$ cat config.mk
export PLATFORM = asap7
export DESIGN_NAME = prio_load_sequencer
export DESIGN_NICKNAME = d
export VERILOG_FILES = /design/src/rtl/prio_load_sequencer.sv
export SDC_FILE = /design/constraint.sdc
export NUM_CORES = 1
export LEC_CHECK = 0
export ABC_AREA = 1
export ABC_CLOCK_PERIOD_IN_PS = 212
export BUFFER_PORTS_ARGS = -buffer_cell BUFx2_ASAP7_75t_R
export CORE_MARGIN = 1.2
export CORE_UTILIZATION = 53
export CORNER = TC
export DETAILED_ROUTE_END_ITERATION = 8
export PLACE_DENSITY = 0.89
export SLEW_MARGIN = 10
export SYNTH_ARGS = -nofsm -noshare
export SYNTH_HDL_FRONTEND = slang
export SYNTH_SLANG_ARGS = --single-unit
$ cat constraint.sdc
# times in ps, capacitances in fF
create_clock -name clk -period 212 [get_ports clk]
set_clock_uncertainty 5 [all_clocks]
set_input_delay 21.2 -clock clk [delete_from_list [all_inputs] [get_ports clk]]
set_output_delay 21.2 -clock clk [all_outputs]
set_load 0.5 [all_outputs]
$ cat src/rtl/prio_load_sequencer.sv
// Serializes three async edge requests (A>B>C) and a data stream onto one valid/ready channel.
// Optional PLS_DROP_CNT_EN adds a saturating count of requests lost while already pending.
module prio_load_sequencer #(
  parameter int W     = 2,
  parameter int VAL_A = 2,
  parameter int VAL_B = 1,
  parameter int VAL_C = 0
) (
  input  logic         clk,
  input  logic         rst,
  input  logic         req_a,
  input  logic         req_b,
  input  logic         req_c,
  input  logic [W-1:0] d_in,
  input  logic         d_valid,
  output logic         d_ready,
  output logic [W-1:0] q,
  output logic [1:0]   q_src,
  output logic         out_valid,
`ifdef PLS_DROP_CNT_EN
  output logic [7:0]   drop_cnt,
`endif
  input  logic         out_ready
);

  localparam logic [W-1:0] VA = W'(VAL_A);
  localparam logic [W-1:0] VB = W'(VAL_B);
  localparam logic [W-1:0] VC = W'(VAL_C);

  typedef enum logic {S_IDLE, S_HOLD} state_t;

  state_t       state_q;
  logic [2:0]   s1_q, s2_q, hist_q;
  logic [2:0]   pend_q, pend_d;
  logic [2:0]   rise, clr, lost;
  logic [W-1:0] q_q, ld_q;
  logic [1:0]   src_q, ld_src;
  logic         ld, slot_free;

  // Bit 2 is A, bit 1 is B, bit 0 is C throughout.
  assign rise      = s2_q & ~hist_q;
  assign slot_free = (state_q == S_IDLE) | out_ready;

  always_comb begin
    clr    = 3'b000;
    ld     = 1'b0;
    ld_q   = d_in;
    ld_src = 2'd0;
    if (slot_free) begin
      if (pend_q[2]) begin
        clr = 3'b100; ld = 1'b1; ld_q = VA; ld_src = 2'd3;
      end else if (pend_q[1]) begin
        clr = 3'b010; ld = 1'b1; ld_q = VB; ld_src = 2'd2;
      end else if (pend_q[0]) begin
        clr = 3'b001; ld = 1'b1; ld_q = VC; ld_src = 2'd1;
      end else if (d_valid) begin
        ld = 1'b1;
      end
    end
  end

  // A fresh edge beats a same-cycle clear, so the event is served again.
  assign pend_d = (pend_q & ~clr) | rise;
  assign lost   = rise & pend_q & ~clr;

  assign d_ready   = ~rst & slot_free & ~|pend_q;
  assign q         = q_q;
  assign q_src     = src_q;
  assign out_valid = (state_q == S_HOLD);

  always_ff @(posedge clk) begin
    if (rst) begin
      s1_q    <= '0;
      s2_q    <= '0;
      hist_q  <= '0;
      pend_q  <= '0;
      q_q     <= '0;
      src_q   <= '0;
      state_q <= S_IDLE;
    end else begin
      s1_q   <= {req_a, req_b, req_c};
      s2_q   <= s1_q;
      hist_q <= s2_q;
      pend_q <= pend_d;
      if (slot_free) begin
        if (ld) begin
          q_q     <= ld_q;
          src_q   <= ld_src;
          state_q <= S_HOLD;
        end else begin
          state_q <= S_IDLE;
        end
      end
    end
  end

`ifdef PLS_DROP_CNT_EN
  logic [7:0] cnt_q, cnt_d;
  logic [8:0] cnt_sum;

  assign cnt_sum = {1'b0, cnt_q} + 9'(lost[0]) + 9'(lost[1])
                 + 9'(lost[2]);
  assign cnt_d   = cnt_sum[8] ? 8'hFF : cnt_sum[7:0];
  assign drop_cnt = cnt_q;

  always_ff @(posedge clk) begin
    if (rst) cnt_q <= '0;
    else     cnt_q <= cnt_d;
  end
`else
  logic unused_lost;
  assign unused_lost = ^lost;
`endif

endmodule
; ---- Yosys cells after proc, flatten, opt, wreduce, memory -nomap -nowiden
; Index checks and enable logic that the tools add are counted.
[word_totals]
ff_bits = 17
in_bits = 9
out_inout_bits = 6
[classes]
mux = 16
n_bitwise = 10
reduce_logical = 3
[ops]
columns = operator, count
row1 = $mux 2, 6
row2 = $mux 1, 8
row3 = $and 3x3->3, 2
row4 = $mux 3, 2
row5 = $not 3->3, 2
row6 = $or 3x3->3, 1
row7 = $reduce_or 3->1, 1
row8 = $and 1x1->1, 2
row9 = $not 1->1, 2
row10 = $reduce_and 2->1, 1
row11 = $logic_not 1->1, 1
row12 = $or 1x1->1, 1

; ---- Depth between registers and ports, before layout
; Gate-level depths: netlist of the first run.
[logic_depth]
word_depth = 7
depth_mapped = 6
ltp_nobuf = 5

; ---- Worst setup path before layout of the first run
; OpenSTA, ideal clock, no wires.
[synth_path]
path_type = register to register
start = register pend_q[1]
end = register src_q[0] (netlist: q_src[0])
arrival_time_ps = 167.8
setup_slack_ps = 18.9
stages_incl_launch_ff = 6
path_buffers = 0
period_less_slack_ps = 193.1
cell_sequence = DFFHQNx1 > NAND2x2 > NOR2x1 > AOI21x1 > NOR2x1 > NOR2x2
[synth_between]
elab_chain_cells = 4
elab_cells_between_ends = 6
[synth_rtl]
columns = element, line_no
row1 = from (decl), 34  ; logic [2:0] pend_q, pend_d;
row2 = from (signal assigned), 84  ; pend_q <= pend_d;
row3 = $mux 1, 52  ; end else if (pend_q[1]) begin
row4 = $mux 1, 50  ; if (pend_q[2]) begin
row5 = $mux 1, 49  ; if (slot_free) begin
row6 = $reduce_and 2->1 (no line), n/a
row7 = to (signal assigned), 88  ; src_q <= ld_src;
row8 = to (decl), 37  ; logic [1:0] src_q, ld_src;
; Several ways; a longest one is shown, not always the timed one.
; A chain may end at the register's enable or synchronous reset.

; ---- Worst setup path in the final report of the first run
; Same ends and word-level chain as after synthesis.

==> impl_metrics.yaml, run 1 <==
run_status:
  status: "completed"
layout:
  drive_above_1_share: 0.462
  diodes: 0
  fillers: 83
  multi_input_comb_area_um2: 4.27
  post-route-util: 0.785
  final_nets: 116
  area_growth_pct: 37.6
  seqCellArea_um2: 4.96
logic_synthesis:
  syn_inst: 72
  ys_seq_area_frac: 0.503
  synth_cell_types: 17
  yosys_warnings: 1
  syn_avg_cell_area_um2: 0.137
  syn-cell-area_um2: 9.86
  synthesis.nets: 81
  synth-seq-cells: 17
floorplan:
  pin_count: 15
  start_util: 0.570
  core_um2: 17.3
  die_x_um: 6.71
  rows: 15
  die_height_um: 6.71
  fp.dieArea_um2: 45.1
worst_hold_path:
  min_path_type: "in2reg"
  min_path_cells: 3
placement:
  place_ws_ps: 14.3
  dp_hpwl_um: 117
  io_buffers: 14
  gp_congestion: 0.454
detailed_routing:
  drc: 0
  routed_via_density: 4.87
  drt_wl_total_um: 157
  m3_length_um: 77
  dr_wl_m4_um: 12
  drt_iter0_drc: 6
  wl_per_cell_um: 1.15
  m2Wirelength_um: 59
  postRouteAntennaNets: 0
  firstDrtPassIters: 2
  vias: 662
  top_layer: "M5"
clocking:
  clkLatencyLatePin_ps: 44
  clock-root-buffer: "BUFx2"
  cts_tree: "built"
  cts_buffer_depth: 2
  htree_levels: 1
  cts_made_buffers: 3
  cts_sinks: 17
  cts.clk_slew.worst_paths_ps: 29
worst_setup_path:
  worstPathRequired_ps: 243
  cpMaxStageDelayCell: "DFFHQNx1"
  cp.depth: 7
  cpPeakStageDelay_ps: 59
  cp-end-kind: "flip-flop"
  cp_cell_sequence: "BUFx3 -> BUFx3 -> NAND2x2 -> NOR2x1 -> AOI21x1 -> NOR2x1 -> NOR2x2"
  critPathMaxFanout: 5
  critPathLaunchType: "flip-flop"
  cp.arrival_ps: 239
  r2r_cells: 7
  crit_type: "reg2reg"
  path_buf_inv: 2
  path_delay_family: "simple AND/OR/NAND/NOR gates"
sta:
  hold_slack_ps: 4.27
  fmax_ghz: 4.81
  fin_setup_tns_ps: 0
  slew_violations: 0
  fin_crit_ps: 208
  fin_crit_sh: 0.981
  slew_headroom: 0.821
  finalHoldViolCount: 0
  finalSetupViolCount: 0
  tightestPinTransition_ps: 57.2
  setup_slack_ps: 4.05
  rsz0062_at_grt: "yes"
global_route:
  grt_pass1_vias: 641
  grt_pass1_wl_um: 268
  grt_max_degree: 11
  overflow: 0
  grt_usage: 0.0498
power:
  ir_drop_mv: 4.41
  power_density_mw_per_mm2: 13700
  p_leak_uw: 0.0118
run:
  cap_violations: 0
-- worst paths after layout --
| check | slack (ps) | startpoint | end |
|---|---|---|---|
| max | 4 | pend_q[1]$_SDFF_PP0_ | q_src[0]$_SDFFE_PP0P_ |
| min | 4 | req_c | s1_q[0]$_SDFF_PP0_ |
| max reg2reg | 4 | pend_q[1]$_SDFF_PP0_ | q_src[0]$_SDFFE_PP0P_ |
| min reg2reg | 44 | s1_q[0]$_SDFF_PP0_ | s2_q[0]$_SDFF_PP0_ |
-- final cells by class --
| cell class | instances | share of cell area |
|---|---|---|
| Sequential cell | 17 | 0.366 |
| Multi-Input combinational cell | 40 | 0.315 |
| Timing Repair Buffer | 32 | 0.188 |
| Tap cell | 30 | 0.0645 |
| Inverter | 13 | 0.0452 |
| Clock buffer | 4 | 0.0215 |
-- logic make-up (layout without fill, tap and decap cells) --
logic type	count (synthesis)	after routing	share of synthesized area
buffers and inverters	15	49	0.0888
AOI/OAI and AO/OA	13	13	0.149
DFF	17	17	0.503
and+or+nand+nor	27	27	0.259
-- timing repair --
item                                    in CTS  in global routing
setup buffers                                6                  5
hold buffers                                 4                  0
hold endpoints to repair                     8                  0
gates resized for setup                      5                  1
pin swaps                                    1                  3
endpoints found under the setup margin       1                  1
-- synthesized netlist by cell type (all sizes together) --
cell type   n  area share
AOI21       3       0.036
AO32        1       0.012
OA21        2       0.021
OAI21       3       0.036
OAI22       1       0.015
NAND3       1       0.016
INV        13       0.059
BUF         2       0.030
AO22        1       0.013
NAND2       8       0.077
AND2        4       0.036
AO21        2       0.018
DFFHQN     17        0.50
NOR2       14        0.13
-- metrics by stage --
| step | instance area [µm²] | cells | power (µW) |
|---|---|---|---|
| 2_1_floorplan | 9.86 | 72 | 127 |
| 3_3_place_gp | 11.7 | 117 | 134 |
| 3_5_place_dp | 11.7 | 117 | 134 |
| 4_1_cts | 13.1 | 131 | 184 |
| 5_1_grt | 13.6 | 136 | 192 |
| 6_report | 13.6 | 136 | 186 |
-- sequential cells by signal, indices dropped and copies added (netlist names) --
| register | count |
|---|---|
| hist_q | 3 |
| s2_q | 3 |
| q | 2 |
| q_src | 2 |
| pend_q | 3 |
| out_valid | 1 |
| s1_q | 3 |
-- layer usage --
layer	vias up	track usage
M6	0	0
M4	10	0.0233
M7	-	0
M2	336	0.101
M5	0	0.0259
M3	31	0.0954
M1	285	-
-- worst register-to-register path, stage by stage, from the launching register on --
cell	delay, ps
DFFHQNx1	59
BUFx3	23
BUFx3	18
NAND2x2	13
NOR2x1	13
AOI21x1	31
NOR2x1	25
NOR2x2	13
-- placed cells by master, fill, tap and decap left out, drive strengths merged, types with 2 or more instances in the layout --
cell type / instances
DFFHQN: 17
OA21: 2
BUF: 36
AND2: 4
NAND2: 8
OAI21: 3
NOR2: 14
AO21: 2
AOI21: 3
INV: 13
-- power by group --
| group | switching [µW] | internal, µW |
|---|---|---|
| logic | 18.0 | 18.0 |
| clock network | 28.6 | 19.3 |
| registers | 2.23 | 99.7 |
| total | 48.8 | 137 |
Note: power is estimated with default switching activity, not from simulation.
==> inputs of run 2 (changes only) <==
- ABC_AREA: 1 -> not set
- CORE_UTILIZATION: 53 -> 52
- PLACE_DENSITY: 0.89 -> 0.88
==> impl_metrics.yaml, run 2 <==
logic_synthesis:
  synth_top_area_cell: "DFFHQNx1"
  synth_top_area_frac: 0.535
  synth_commonest_cells: "DFFHQNx1 (17), NOR2x1 (11), INVx1 (10)"
  async_flop_share: 0
  syn_avg_cell_area_um2: 0.142
  syn_inst: 65
  synth-seq-cells: 17
  ys_seq_area_frac: 0.535
  yosys-top-cells-area: "DFFHQNx1 (54%), NOR2x1 (10%), AND2x2 (4.7%)"
  ys.flop_type: "DFFHQNx1"
  post-synth-top-count-cell: "DFFHQNx1"
  syn-cell-area_um2: 9.26
  yosys_warnings: 1
  synth_cell_types: 17
  synthesis.nets: 74
power:
  power_density_mw_per_mm2: 14700
  p_leak_uw: 0.0102
  p_int_uw: 137
  p_comb_frac: 0.166
  ir_drop_mv: 4.68
  swShare: 0.241
  seq_power_share: 0.571
  net-switching-power_uw: 43.4
  p_clk_frac: 0.263
clocking:
  htree_levels: 1
  cts_tree: "built"
  cts_buffer_depth: 2
  cts_made_buffers: 3
  clkLatencyLatePin_ps: 44
  cts.clk_slew.worst_paths_ps: 29
  clock-root-buffer: "BUFx2"
  cts_sinks: 17
layout:
  drive_above_1_share: 0.451
  final_nets: 101
  area_growth_pct: 32.3
  mostFrequentLayoutCell: "BUFx2"
  post-route-util: 0.727
  fin_area_um2: 12.2
  fillers: 103
  layout_common_cells: "BUFx2 (20), DFFHQNx1 (16), NOR2x1 (11)"
  diodes: 0
sta:
  slew_violations: 0
  hold_slack_ps: 3.29
  rsz0062_at_grt: "yes"
  fmax_ghz: 4.41
  finalHoldViolCount: 0
  slew_headroom: 0.825
  fin_crit_sh: 1.07
  finalSetupViolCount: 1
  tightestPinTransition_ps: 55.9
  setup_slack_ps: -14.6
  fin_crit_ps: 227
floorplan:
  fp.dieArea_um2: 43.8
  die_x_um: 6.62
  pin_count: 15
  die_height_um: 6.62
  rows: 15
  start_util: 0.550
  core_um2: 16.8
worst_setup_path:
  cp-end-kind: "output port"
  path_buf_inv: 1
  crit_type: "reg2out"
  cp_cell_sequence: "OR2x6 -> AND3x4 -> AND3x1 -> BUFx3"
  critPathMaxFanout: 2
  worstPathRequired_ps: 186
  cp.arrival_ps: 200
  path_delay_family: "simple AND/OR/NAND/NOR gates"
  critPathLaunchType: "flip-flop"
  cpPeakStageDelay_ps: 61
  cpMaxStageDelayCell: "DFFHQNx1"
global_route:
  grt_pass1_vias: 635
  grt_usage: 0.0506
  grt_max_degree: 11
  grt_pass1_wl_um: 267
  overflow: 0
placement:
  io_buffers: 14
  gp_congestion: 0.460
  placed_area_um2: 11.3
  dp_hpwl_um: 108
detailed_routing:
  vias: 627
  m3_length_um: 75
  drt_wl_total_um: 151
  m2Wirelength_um: 59
  dr_wl_m4_um: 11
  drc: 0
  firstDrtPassIters: 2
  routed_via_density: 5.18
  drt_iter0_drc: 26
  wl_per_cell_um: 1.25
  postRouteAntennaNets: 0
run:
  cap_violations: 0
run_status:
  status: "complete, but fails checks"
  violations: "setup timing"
worst_hold_path:
  min_path_type: "in2reg"
[run 2: power groups by stage]
stage               Clock (µW)  Combinational [µW]  Sequential [µW]
global route              50.9                31.8              103
finish                    47.4                30.0              103
CTS                       48.0                30.0              103
global placement             0                25.7              107
detailed placement           0                26.0              107
floorplan                    0                17.5              107
[run 2: worst min-delay path, stage by stage]
cell and delay, ps:
BUFx2 15, BUFx2 17, AND2x2 17
[run 2: cell families after synthesis]
| group | Yosys count | share of synthesized area |
|---|---|---|
| AO/OA/AOI/OAI | 13 | 0.148 |
| buffers and inverters | 11 | 0.0567 |
| flip-flops | 17 | 0.535 |
| AND/OR/NAND/NOR | 24 | 0.260 |
[run 2: metal layers]
metal  vias up  share of wire  global-route usage
M1         261              -                   -
M2         332           0.39              0.0920
M3          27           0.50               0.104
M4           7          0.073              0.0235
M5           0          0.033              0.0282
M6           0              0                   0
M7           -              0                   0
[run 2: worst paths after layout]
path | cells past startpoint | endpoint | slack, ps | from
max | 4 | d_ready | -15 | out_valid$_SDFFE_PP0P_
min | 3 | s1_q[1]$_SDFF_PP0_ | 3 | req_b
max reg2reg | 4 | q[0]$_SDFFE_PP0P_ | 9 | pend_q[1]$_SDFF_PP0_
min reg2reg | 1 | s2_q[2]$_SDFF_PP0_ | 43 | s1_q[2]$_SDFF_PP0_
[run 2: area by class of cell]
type | instances | area (µm²) | area share
clock buffer | 4 | 0.292 | 0.0238
inverter | 10 | 0.437 | 0.0357
multi-input combinational | 37 | 3.89 | 0.318
sequential | 17 | 4.97 | 0.406
tap | 30 | 0.875 | 0.0714
timing repair buffer | 23 | 1.78 | 0.145
[run 2: repair_timing]
action	in CTS	in global routing
setup buffers	3	0
endpoints found under the setup margin	1	1
endpoints found under the hold margin	3	0
pin swaps	1	1
resized for setup	3	0
hold buffers	3	0
[run 2: through the flow]
| stage | power [µW] | worst slack, ps | setup TNS (ps) | std cells |
|---|---|---|---|---|
| after detailed placement | 133 | 8.13 | 0 | 111 |
| after floorplan | 124 | 15.7 | 0 | 65 |
| final | 180 | -14.6 | -14.6 | 121 |
| after global routing | 186 | -23.8 | -23.8 | 121 |
| after global placement | 133 | 14.1 | 0 | 111 |
| after CTS | 181 | -15.7 | -15.7 | 121 |
